`config.mk`:
```
export PLATFORM = ihp-sg13g2
export DESIGN_NAME = mem_access_unit
export DESIGN_NICKNAME = d
export VERILOG_FILES = /design/src/rtl/mem_pkg.sv /design/src/rtl/mem_lane_align.sv /design/src/rtl/mem_access_unit.sv
export SDC_FILE = /design/constraint.sdc
export NUM_CORES = 1
export LEC_CHECK = 0
export BUFFER_PORTS_ARGS = -buffer_cell sg13g2_buf_2
export CORE_MARGIN = 30
export CORE_UTILIZATION = 50
export CTS_CLUSTER_DIAMETER = 50
export DETAILED_ROUTE_END_ITERATION = 12
export PLACE_DENSITY_LB_ADDON = 0.25
export SYNTH_ARGS = -nofsm -noshare
export SYNTH_HDL_FRONTEND = slang
export SYNTH_SLANG_ARGS = --single-unit
```
`constraint.sdc`:
```
create_clock -name clk -period 2.7 [get_ports clk]
set_input_delay 0.27 -clock clk [delete_from_list [all_inputs] [get_ports clk]]
set_output_delay 0.27 -clock clk [all_outputs]
set_load 0.1 [all_outputs]
```
`src/rtl/mem_pkg.sv`:
```
// Shared types and constants for the memory-stage load/store engine.
package mem_pkg;

  // Access sequencer states
  typedef enum logic [1:0] {
    IDLE = 2'd0,
    REQ  = 2'd1,
    WAIT = 2'd2,
    DONE = 2'd3
  } mem_state_t;

  // RV32I funct3 encodings for loads and stores
  localparam logic [2:0] F3_LB  = 3'b000;
  localparam logic [2:0] F3_LH  = 3'b001;
  localparam logic [2:0] F3_LW  = 3'b010;
  localparam logic [2:0] F3_LBU = 3'b100;
  localparam logic [2:0] F3_LHU = 3'b101;
  localparam logic [2:0] F3_SB  = 3'b000;
  localparam logic [2:0] F3_SH  = 3'b001;
  localparam logic [2:0] F3_SW  = 3'b010;

  // resultsrc value that selects memory data as the writeback source
  localparam logic [1:0] RESULTSRC_MEM = 2'b01;

endpackage

```
`src/rtl/mem_lane_align.sv`:
```
// Byte-lane steering for stores, sign/zero extension for loads, and
// misalignment / illegal-encoding detection. Purely combinational.
module mem_lane_align
  import mem_pkg::*;
(
  input  logic [2:0]  funct3,
  input  logic [1:0]  byte_offset,
  input  logic        is_load,
  input  logic        is_store,
  input  logic [31:0] store_data,
  output logic [3:0]  wstrb,
  output logic [31:0] wdata,
  output logic        fault,
  input  logic [2:0]  load_funct3,
  input  logic [1:0]  load_offset,
  input  logic [31:0] load_word,
  output logic [31:0] load_data
);

  logic [7:0]  load_byte;
  logic [15:0] load_half;

  // Store lane replication, byte enables and fault classification
  always_comb begin
    wstrb = 4'b0000;
    wdata = '0;
    fault = 1'b0;
    if (is_store) begin
      case (funct3)
        F3_SB: begin
          wstrb = 4'b0001 << byte_offset;
          wdata = {4{store_data[7:0]}};
        end
        F3_SH: begin
          wstrb = 4'b0011 << byte_offset;
          wdata = {2{store_data[15:0]}};
          fault = byte_offset[0];
        end
        F3_SW: begin
          wstrb = 4'b1111;
          wdata = store_data;
          fault = |byte_offset;
        end
        default: fault = 1'b1;
      endcase
    end else if (is_load) begin
      case (funct3)
        F3_LB, F3_LBU: fault = 1'b0;
        F3_LH, F3_LHU: fault = byte_offset[0];
        F3_LW:         fault = |byte_offset;
        default:       fault = 1'b1;
      endcase
    end
  end

  // Select the addressed byte/halfword and extend it to a full word
  always_comb begin
    case (load_offset)
      2'd0:    load_byte = load_word[7:0];
      2'd1:    load_byte = load_word[15:8];
      2'd2:    load_byte = load_word[23:16];
      default: load_byte = load_word[31:24];
    endcase
    load_half = load_offset[1] ? load_word[31:16] : load_word[15:0];
    case (load_funct3)
      F3_LB:   load_data = {{24{load_byte[7]}}, load_byte};
      F3_LBU:  load_data = {24'd0, load_byte};
      F3_LH:   load_data = {{16{load_half[15]}}, load_half};
      F3_LHU:  load_data = {16'd0, load_half};
      default: load_data = load_word;
    endcase
  end

endmodule

```
`src/rtl/mem_access_unit.sv`:
```
// Memory-stage load/store engine: turns the M-stage access into one
// word-aligned request, stalls the pipeline until it completes, and
// returns extended load data for writeback.
module mem_access_unit
  import mem_pkg::*;
#(
  parameter int ADDRESS_WIDTH = 32,
  parameter int DATA_WIDTH    = 32
) (
  input  logic                     clk,
  input  logic                     rst_n,
  input  logic [ADDRESS_WIDTH-1:0] aluresultm,
  input  logic [DATA_WIDTH-1:0]    writedatam,
  input  logic                     memwritem,
  input  logic [1:0]               resultsrcm,
  input  logic [2:0]               funct3m,
  output logic                     mem_req_valid,
  input  logic                     mem_req_ready,
  output logic                     mem_we,
  output logic [ADDRESS_WIDTH-1:0] mem_addr,
  output logic [DATA_WIDTH-1:0]    mem_wdata,
  output logic [3:0]               mem_wstrb,
  input  logic                     mem_rsp_valid,
  input  logic [DATA_WIDTH-1:0]    mem_rdata,
  output logic [DATA_WIDTH-1:0]    readdatam,
  output logic                     stallm,
  output logic                     memfaultm
);

  mem_state_t state;

  logic        is_store;
  logic        is_load;
  logic        lane_fault;
  logic [3:0]  lane_wstrb;
  logic [31:0] lane_wdata;
  logic [31:0] load_data;
  logic [2:0]  ld_funct3;
  logic [1:0]  ld_offset;

  assign is_store = memwritem;
  assign is_load  = (resultsrcm == RESULTSRC_MEM) && !memwritem;

  mem_lane_align u_lane (
    .funct3      (funct3m),
    .byte_offset (aluresultm[1:0]),
    .is_load     (is_load),
    .is_store    (is_store),
    .store_data  (writedatam),
    .wstrb       (lane_wstrb),
    .wdata       (lane_wdata),
    .fault       (lane_fault),
    .load_funct3 (ld_funct3),
    .load_offset (ld_offset),
    .load_word   (mem_rdata),
    .load_data   (load_data)
  );

  // Stall and fault flags: stall starts in the same cycle the access is seen
  always_comb begin
    stallm    = 1'b0;
    memfaultm = 1'b0;
    if (rst_n) begin
      case (state)
        IDLE: begin
          stallm    = (is_store || is_load) && !lane_fault;
          memfaultm = lane_fault;
        end
        REQ, WAIT: stallm = 1'b1;
        default:   stallm = 1'b0;
      endcase
    end
  end

  // Access sequencer with registered request payload and load result
  always_ff @(posedge clk) begin
    if (!rst_n) begin
      state         <= IDLE;
      mem_req_valid <= 1'b0;
      mem_we        <= 1'b0;
      mem_addr      <= '0;
      mem_wdata     <= '0;
      mem_wstrb     <= 4'b0000;
      readdatam     <= '0;
      ld_funct3     <= 3'b000;
      ld_offset     <= 2'b00;
    end else begin
      case (state)
        IDLE: begin
          if ((is_store || is_load) && !lane_fault) begin
            state         <= REQ;
            mem_req_valid <= 1'b1;
            mem_we        <= is_store;
            mem_addr      <= {aluresultm[ADDRESS_WIDTH-1:2], 2'b00};
            mem_wdata     <= lane_wdata;
            mem_wstrb     <= lane_wstrb;
            ld_funct3     <= funct3m;
            ld_offset     <= aluresultm[1:0];
          end
        end
        REQ: begin
          if (mem_req_ready) begin
            mem_req_valid <= 1'b0;
            state         <= mem_we ? DONE : WAIT;
          end
        end
        WAIT: begin
          if (mem_rsp_valid) begin
            readdatam <= load_data;
            state     <= DONE;
          end
        end
        DONE:    state <= IDLE;
        default: state <= IDLE;
      endcase
    end
  end

endmodule
```
==> reports/metrics.csv, run 1 <==
metric,value,unit
postCtsHoldBufs,0,
final.setup_skew,15.5,ps
critical-path-top-delay-family,buffers and inverters,
cts.sinks,107,
crit_buf_inv,3,
cts_inserted_buffers,17,
final_net_count,1070,
overflow,0,
drive_gt1_frac,0.241,
antenna_found_initial,0,
antenna_left,0,
first_iter_violations,253,
clk_pin_slew_worst_paths,30,ps
grt_use_total,0.0803,
tightest_slew,588,ps
max_freq,616,MHz
route.detailed.drc,0,
cts_tree,done,
wire_per_inst,27.9,um
yosysWarningCount,1,
finalHoldViolCount,0,
final_cell_mix,"buf_2, and2_1, dfrbpq_1, tiehi, a21oi_1",
hold_path_class,in -> reg,
die-height,209,um
crit_type,reg -> reg,
rsz0062_at_grt,false,
globalRoutemetal3Util,0.129,
n_fill_cell,1129,
grt_max_degree,17,
synth_top_area_share,0.473,
crit_path_end_kind,flip-flop,
cpMostUsedCell,buf_1,
dr_total_vias,5231,
cts_htree_levels,4,
p_leak,570,nW
vdd_drop_max,3.40,mV
powerDensity,298,mW/mm2
grt_pass1_wl,39500,um
final_common_cell,buf_2,
dp_cells,945,
rows,39,
required,2870,ps
synth.distinct_cells,33,
cp_cell_sequence,"nor2_2, o21ai_1, nor2_2, buf_1, buf_1, buf_1, mux2_1",
syn_avg_cell_area,17.7,um2
via_per_inst,5.41,
ys_seq_elements,107,
coreArea,0.0219,mm2
violations,fanout limit,
worst_path_max_delay_cell,dfrbpq_1,
cts_setup_buffers,0,
metal4_usage,0,
tap_cells,0,
die_area,0.0436,mm2
path_max_fanout,8,
drv_slew,0,
wirelength,27000,um
place_hpwl,22600,um
period_needed,1620,ps
syn_area,0.0111,mm2
fin_tns_setup,0,ps
rrSetupSlack,1080,ps
crit_arrival,1790,ps
yosys.area.top_type,dfrbpq_1,
top_usage_layer,Metal2,
setup_violations,0,
hold_slack,136,ps
layout.cells.non_filler,967,
area_delta_synth_final,27.3,%
crit_path_max_incr_delay,250,ps
io_pins,210,
clockRootBuffer,buf_8,
cp-start-kind,flip-flop,
maxSlewHeadroom,0.765,
cap_violations,0,
yosysSeqAreaShare,0.473,
clk_latency,300,ps
antenna_cells,0,
first_pass_iters,4,
status,"finished, violations left",
initial_core_util,0.507,
place.gp.congestion,0.575,
die_x,209,um
grt_pass1_vias,5422,
cts_buffer_depth,2,
portBuffers,207,
drv_fanout,1,
synthCells,626,
yosys-top-cells-area,"dfrbpq_1, mux2_1, and2_1, a21oi_1, a21o_1",
use_metal2,0.200,
ctsResizeCount,0,
finalCritPeriodShare,0.601,
==> metal layers <==
layer / up-vias / routed length [um]
Metal4: 0 / 492
Metal5: - / 0
Metal3: 97 / 12100
Metal2: 2340 / 14300
Metal1: 2794 / -
==> state kept, by name (all words and copies together) (netlist names) <==
signal	count
state	2
ld_funct3	3
ld_offset	2
mem_wstrb	4
mem_addr	30
mem_wdata	32
readdatam	32
mem_req_valid	1
mem_we	1
==> synth_stat cells <==
library cell	n
a22oi_1	8
buf_2	13
nor4_1	1
nand2_2	1
buf_4	4
nor2_2	2
mux2_1	73
a21oi_2	1
a21oi_1	82
nand2b_1	9
buf_1	30
and3_1	2
nor4_2	1
nor2b_1	19
nor2_1	4
dfrbpq_1	107
nor2b_2	2
or2_1	3
inv_1	4
a221oi_1	9
o21ai_1	40
nand3_1	1
or2_2	1
nand4_1	1
buf_16	9
nand2_1	42
nor3_1	2
a21o_1	34
tielo	1
buf_8	3
nand3b_1	1
and2_1	115
tiehi	1
==> worst paths after layout <==
kind | start | end | cells past startpoint
worst min-delay path | mem_rdata[0] | readdatam[0] | 3
worst max-delay path | state[1] | mem_wdata[28] | 7
worst min register to register | readdatam[30] | readdatam[30] | 2
worst max register to register | state[1] | mem_wdata[28] | 7
==> cell type report <==
cell class	instances	area (um2)	area share
clock buffer	17	749	0.0531
clock inverter	5	27.2	0.00193
inverter	4	21.8	0.00154
multi-input combinational	454	4930	0.350
sequential	107	5240	0.372
tie	109	791	0.0561
timing repair buffer	271	2340	0.166
==> stage by stage <==
stage           util  area (um2)  total power [mW]  setup slack, ps
4_1_cts        0.645       14100              4.23             1040
3_3_place_gp   0.609       13300              2.87             1060
2_1_floorplan      -       11900              2.76              900
3_5_place_dp   0.610       13300              2.87              955
6_report       0.645       14100              4.21             1080
5_1_grt        0.645       14100              4.33              867
==> where the power goes <==
| part | switching [mW] | internal [mW] | total, mW |
|---|---|---|---|
| Sequential | 0.0251 | 2.23 | 2.25 |
| Clock | 0.459 | 0.892 | 1.35 |
| Combinational | 0.405 | 0.198 | 0.603 |
==> worst register-to-register path, stage by stage, from the launching register on <==
cell and delay (ps):
dfrbpq_1 250, nor2_2 110, o21ai_1 150, nor2_2 240, buf_1 200, buf_1 120, buf_1 220, mux2_1 210
==> cells by family after synthesis <==
| kind of cell | after synthesis | share of synthesized area |
|---|---|---|
| buffers and inverters | 63 | 0.0807 |
| AOI/OAI and AO/OA | 174 | 0.160 |
| other | 2 | 0.00131 |
| DFF | 107 | 0.473 |
| muxes | 73 | 0.120 |
| and+or+nand+nor | 207 | 0.166 |
Note: power is estimated with default switching activity, not from simulation.
==> run 2: changes to the inputs <==
- clock period: 2.7 -> 1.6 ns (I/O delays scaled with it)
==> reports/metrics.csv, run 2 (same netlist as run 1, synthesis figures left out) <==
metric,value,unit,change
status,"finished, violations left",,unchanged
violations,fanout limit,,unchanged
fin_tns_setup,0,ps,unchanged
p_leak,566,nW,was 570 nW
antenna_left,0,,unchanged
dpl_worst_slack,280,ps,was 955 ps
tap_cells,0,,unchanged
place_hpwl,22600,um,about the same
wire_per_inst,27.8,um,was 27.9 um
hold_path_class,in -> reg,,unchanged
ctsResizeCount,0,,unchanged
required,1440,ps,was 2870 ps
antenna_cells,0,,unchanged
grt_use_total,0.0795,,was 0.0803
r2r_start,state[1],,unchanged
vdd_drop_max,6.23,mV,was 3.40 mV
dr_total_vias,5262,,"was 5,231"
final_common_cell,buf_2,,unchanged
finalCritPeriodShare,0.842,,
first_iter_violations,257,,was 253
route.detailed.drc,0,,unchanged
rsz0062_at_grt,false,,unchanged
ff2ff_path_depth,6,,was 7
whs_endpoint,readdatam[1],,was readdatam[0]
wirelength,27000,um,about the same
fin_ws,253,ps,was 1080 ps
tightest_slew,342,ps,was 588 ps
place.gp.congestion,0.580,,was 0.575
overflow,0,,unchanged
period_needed,1350,ps,
powerDensity,501,mW/mm2,was 298 mW/mm2
final_cell_mix,"buf_2, and2_1, dfrbpq_1, tiehi, a21oi_1",,unchanged
maxSlewHeadroom,0.863,,was 0.765
clk_pin_slew_worst_paths,30,ps,about the same
drv_slew,0,,unchanged
drv_fanout,1,,unchanged
cts_htree_levels,4,,unchanged
area_delta_synth_final,27.9,%,was 27.3%
finalHoldViolCount,0,,unchanged
reg2reg_to,mem_wdata[8],,was mem_wdata[28]
die_area,0.0436,mm2,unchanged
via_per_inst,5.41,,about the same
grt_pass1_vias,5463,,"was 5,422"
io_pins,210,,unchanged
holdPathStages,3,,unchanged
grt_pass1_wl,39200,um,"was 39,500 um"
first_pass_iters,5,,was 4
rrSetupSlack,290,ps,was 1080 ps
coreArea,0.0219,mm2,unchanged
die-height,209,um,unchanged
cp-start-kind,flip-flop,,unchanged
die_x,209,um,unchanged
final.setup_skew,10.2,ps,was 15.5 ps
postCtsHoldBufs,0,,unchanged
clk_latency,300,ps,about the same
initial_core_util,0.507,,unchanged
cts_buffer_depth,2,,unchanged
crit_arrival,1190,ps,was 1790 ps
cap_violations,0,,unchanged
cts.sinks,107,,unchanged
worstHoldStart,mem_rdata[1],,was mem_rdata[0]
final_net_count,1076,,"was 1,070"
largestRegisters,"mem_wdata: 32 flops, readdatam: 32 flops, mem_addr: 30 flops",,unchanged
cts_setup_buffers,0,,unchanged
max_freq,742,MHz,
cts_tree,done,,unchanged
crit_path_end_kind,output pin,,was flip-flop
portBuffers,207,,unchanged
path_max_fanout,8,,unchanged
crit_type,reg -> out,,was reg -> reg
drive_gt1_frac,0.246,,was 0.241
antenna_found_initial,0,,unchanged
clockRootBuffer,buf_8,,unchanged
cts_inserted_buffers,17,,unchanged
rows,39,,unchanged
setup_violations,0,,unchanged
grt_max_degree,17,,unchanged
run 2: per-layer routing:
layer	vias to the layer above	track usage	wire length, um
Metal1	2802	-	-
Metal2	2336	0.191	13900
Metal5	-	0	12
Metal4	2	0.00148	771
Metal3	122	0.132	12300
run 2: stage by stage:
| step | hold WS (ps) | total power, mW | instance area, um2 | std cells | util |
|---|---|---|---|---|---|
| 2_1_floorplan | 262 | 4.66 | 11900 | 733 | - |
| 3_3_place_gp | 318 | 4.85 | 13400 | 951 | 0.613 |
| 3_5_place_dp | 322 | 4.86 | 13400 | 951 | 0.613 |
| 4_1_cts | 7.77 | 7.15 | 14200 | 973 | 0.648 |
| 5_1_grt | 6.64 | 7.31 | 14200 | 973 | 0.648 |
| 6_report | 27.6 | 7.11 | 14200 | 973 | 0.648 |
run 2: power breakdown:
part	switching (mW)	internal (mW)	total [mW]
Clock	0.770	1.51	2.28
Combinational	0.687	0.342	1.03
Sequential	0.0400	3.76	3.80
run 2: cell type report:
class	instances	area [um2]
multi-input cells	454	4930
fillers	1139	7690
repair buffers	277	2410
clock inverters	5	27.2
tie cells	109	791
clock buffers	17	749
inverters	4	21.8
flip-flops and latches	107	5240
run 2: worst max-delay path: stages (launching register included):
cell	delay, ps
dfrbpq_1	250
nor2_2	100
o21ai_1	150
nor3_1	130
buf_2	250
run 2: worst max-delay path by stage:
stage,end,slack (ps),startpoint,depth (start not counted)
after floorplan,memfaultm,10,state[1],4
after global placement,mem_wdata[16],310,aluresultm[1],7
after global routing,memfaultm,160,state[1],4
final,memfaultm,250,state[1],4
after CTS,memfaultm,230,state[1],4
after detailed placement,mem_wdata[8],280,aluresultm[1],7
==> run 3: changes to the inputs <==
- ABC_AREA: unset -> 1
- clock period: 1.6 -> 1.3 ns (I/O delays scaled with it)
==> reports/metrics.csv, run 3 <==
metric,value,unit,change
tightest_slew,241,ps,was 342 ps
first_pass_iters,7,,was 5
antenna_cells,0,,unchanged
yosys-top-cells-area,"dfrbpq_1, nand2_1, a21oi_1, o21ai_1, nor2_1",,"was dfrbpq_1, mux2_1, and2_1, a21oi_1, a21o_1"
clockRootBuffer,buf_8,,unchanged
coreArea,0.0211,mm2,was 0.0219 mm2
synthTopCellsByCount,"nand2_1, a21oi_1, dfrbpq_1",,"was and2_1, dfrbpq_1, a21oi_1"
setup_violations,0,,unchanged
n_fill_cell,1071,,"was 1,139"
synth.distinct_cells,27,,was 33
drv_slew,0,,unchanged
die-height,207,um,was 209 um
cts_tree,done,,unchanged
grt_max_degree,17,,unchanged
antenna_found_initial,0,,unchanged
via_per_inst,5.34,,was 5.41
final_cell_area,0.0147,mm2,was 0.0142 mm2
route.detailed.drc,0,,unchanged
dpl_worst_slack,35.3,ps,was 280 ps
cp-startpoint,state[0],,was state[1]
maxSlewHeadroom,0.904,,was 0.863
fin_util,0.697,,was 0.648
max_freq,818,MHz,
cap_violations,0,,unchanged
yosysSeqAreaShare,0.483,,was 0.473
cp-start-kind,flip-flop,,unchanged
cts_buffer_depth,2,,unchanged
synthCells,736,,was 626
crit_type,reg -> reg,,was reg -> out
cts_htree_levels,4,,unchanged
path_max_fanout,8,,unchanged
r2r_start,state[0],,was state[1]
synth_mux_area_frac,0.00167,,was 0.120
cts_inserted_buffers,17,,unchanged
first_iter_violations,454,,was 257
synth_ff_type,dfrbpq_1,,unchanged
drv_fanout,1,,unchanged
final_common_cell,buf_2,,unchanged
portBuffers,207,,unchanged
synth_comb_area_leader,simple AND/OR/NAND/NOR gates,,unchanged
crit_path_end_kind,flip-flop,,was output pin
violations,fanout limit,,unchanged
powerDensity,618,mW/mm2,was 501 mW/mm2
area_delta_synth_final,35.5,%,was 27.9%
largestRegisters,"mem_wdata: 32 flops, readdatam: 32 flops, mem_addr: 30 flops",,unchanged
synth.most_common_cell,nand2_1,,was and2_1
grt_pass1_wl,43300,um,"was 39,200 um"
clk_pin_slew_worst_paths,30,ps,about the same
grt_use_total,0.0902,,was 0.0795
finalCritPeriodShare,0.940,,
final_net_count,1235,,"was 1,076"
wire_per_inst,25.9,um,was 27.8 um
final_cell_mix,"buf_2, nand2_1, a21oi_1",,"was buf_2, and2_1, dfrbpq_1, tiehi, a21oi_1"
final.setup_skew,3.85,ps,was 10.2 ps
syn_avg_cell_area,14.8,um2,was 17.7 um2
synth_top_area_share,0.483,,was 0.473
rows,38,,was 39
antenna_left,0,,unchanged
yosys.area.top_type,dfrbpq_1,,unchanged
finalHoldViolCount,0,,unchanged
worstHoldStart,aluresultm[17],,was mem_rdata[1]
p_total,9.09,mW,was 7.11 mW
place_hpwl,23800,um,"was 22,600 um"
dp_cells,1081,,was 951
place.gp.congestion,0.563,,was 0.580
dr_total_vias,6045,,"was 5,262"
grt_pass1_vias,6143,,"was 5,463"
cts.sinks,107,,unchanged
required,1470,ps,was 1440 ps
fin_ws,78.1,ps,was 253 ps
vdd_drop_max,29.5,mV,was 6.23 mV
io_pins,210,,unchanged
ys_seq_elements,107,,unchanged
status,"finished, violations left",,unchanged
synth_xor_area_frac,0,,unchanged
drive_gt1_frac,0.255,,was 0.246
wirelength,29300,um,"was 27,000 um"
clk_latency,290,ps,was 300 ps
period_needed,1220,ps,
syn_area,0.0109,mm2,was 0.0111 mm2
tap_cells,0,,unchanged
overflow,0,,unchanged
p_leak,492,nW,was 566 nW
crit_arrival,1390,ps,was 1190 ps
synth-compound-area-share,0.161,,was 0.160
die_area,0.0430,mm2,was 0.0436 mm2
initial_core_util,0.515,,was 0.507
die_x,207,um,was 209 um
yosysWarningCount,1,,unchanged
placed_area,0.0135,mm2,was 0.0134 mm2
hold_path_class,in -> reg,,unchanged
layout.cells.non_filler,1132,,was 973
synth-simple-area-share,0.255,,was 0.166
[run 3: report_power, final]
group	total, mW	switching (mW)	internal [mW]
registers	4.73	0.0577	4.67
logic	1.57	1.09	0.473
clock network	2.79	0.938	1.85
[run 3: stage by stage]
stage               TNS [ps]  hold WS [ps]
floorplan                  0           233
global placement           0           290
detailed placement         0           296
CTS                        0         0.560
global route           -16.5          1.51
finish                     0          17.7
[run 3: logic make-up (layout without fill, tap and decap cells)]
logic type	after synthesis	after routing
buf+inv	86	375
simple gates	349	349
compound gates	191	191
mux	1	1
flops	107	107
other cells	2	109
[run 3: worst paths after layout]
check                                     end  slack (ps)  depth (start not counted)
worst max-delay path            mem_wdata[20]          80                          8
worst max register to register  mem_wdata[20]          80                          8
worst min-delay path             mem_addr[17]          20                          3
worst min register to register  mem_wdata[25]         300                          2
[run 3: repair_timing]
item                                    CTS  global route
hold buffers                             26             0
gates resized for setup                   0             2
endpoints found under the hold margin    26             0
setup buffers                             0             3
endpoints found under the setup margin    0            19
[run 3: area by class of cell]
class                           instances  area [um2]  area share
Clock inverter                          5        27.2     0.00185
Multi-Input combinational cell        541        4550       0.309
Timing Repair Buffer                  321        3170       0.215
Sequential cell                       107        5240       0.356
Clock buffer                           17         749      0.0509
Tie cell                              109         791      0.0538
Inverter                               32         181      0.0123
[run 3: worst max-delay path: stages (launching register included)]
cell      delay (ps)
dfrbpq_1         180
inv_1             80
nand2_1          100
nor2_2           100
nor2b_2          180
buf_2            160
buf_1            140
nand2_1           90
a21oi_1           70
[run 3: routing by layer]
metal	wire length, um	GRT usage	up-vias
Metal4	1120	0.000824	3
Metal3	12900	0.143	170
Metal1	-	-	3162
Metal5	14	0	-
Metal2	15300	0.226	2710
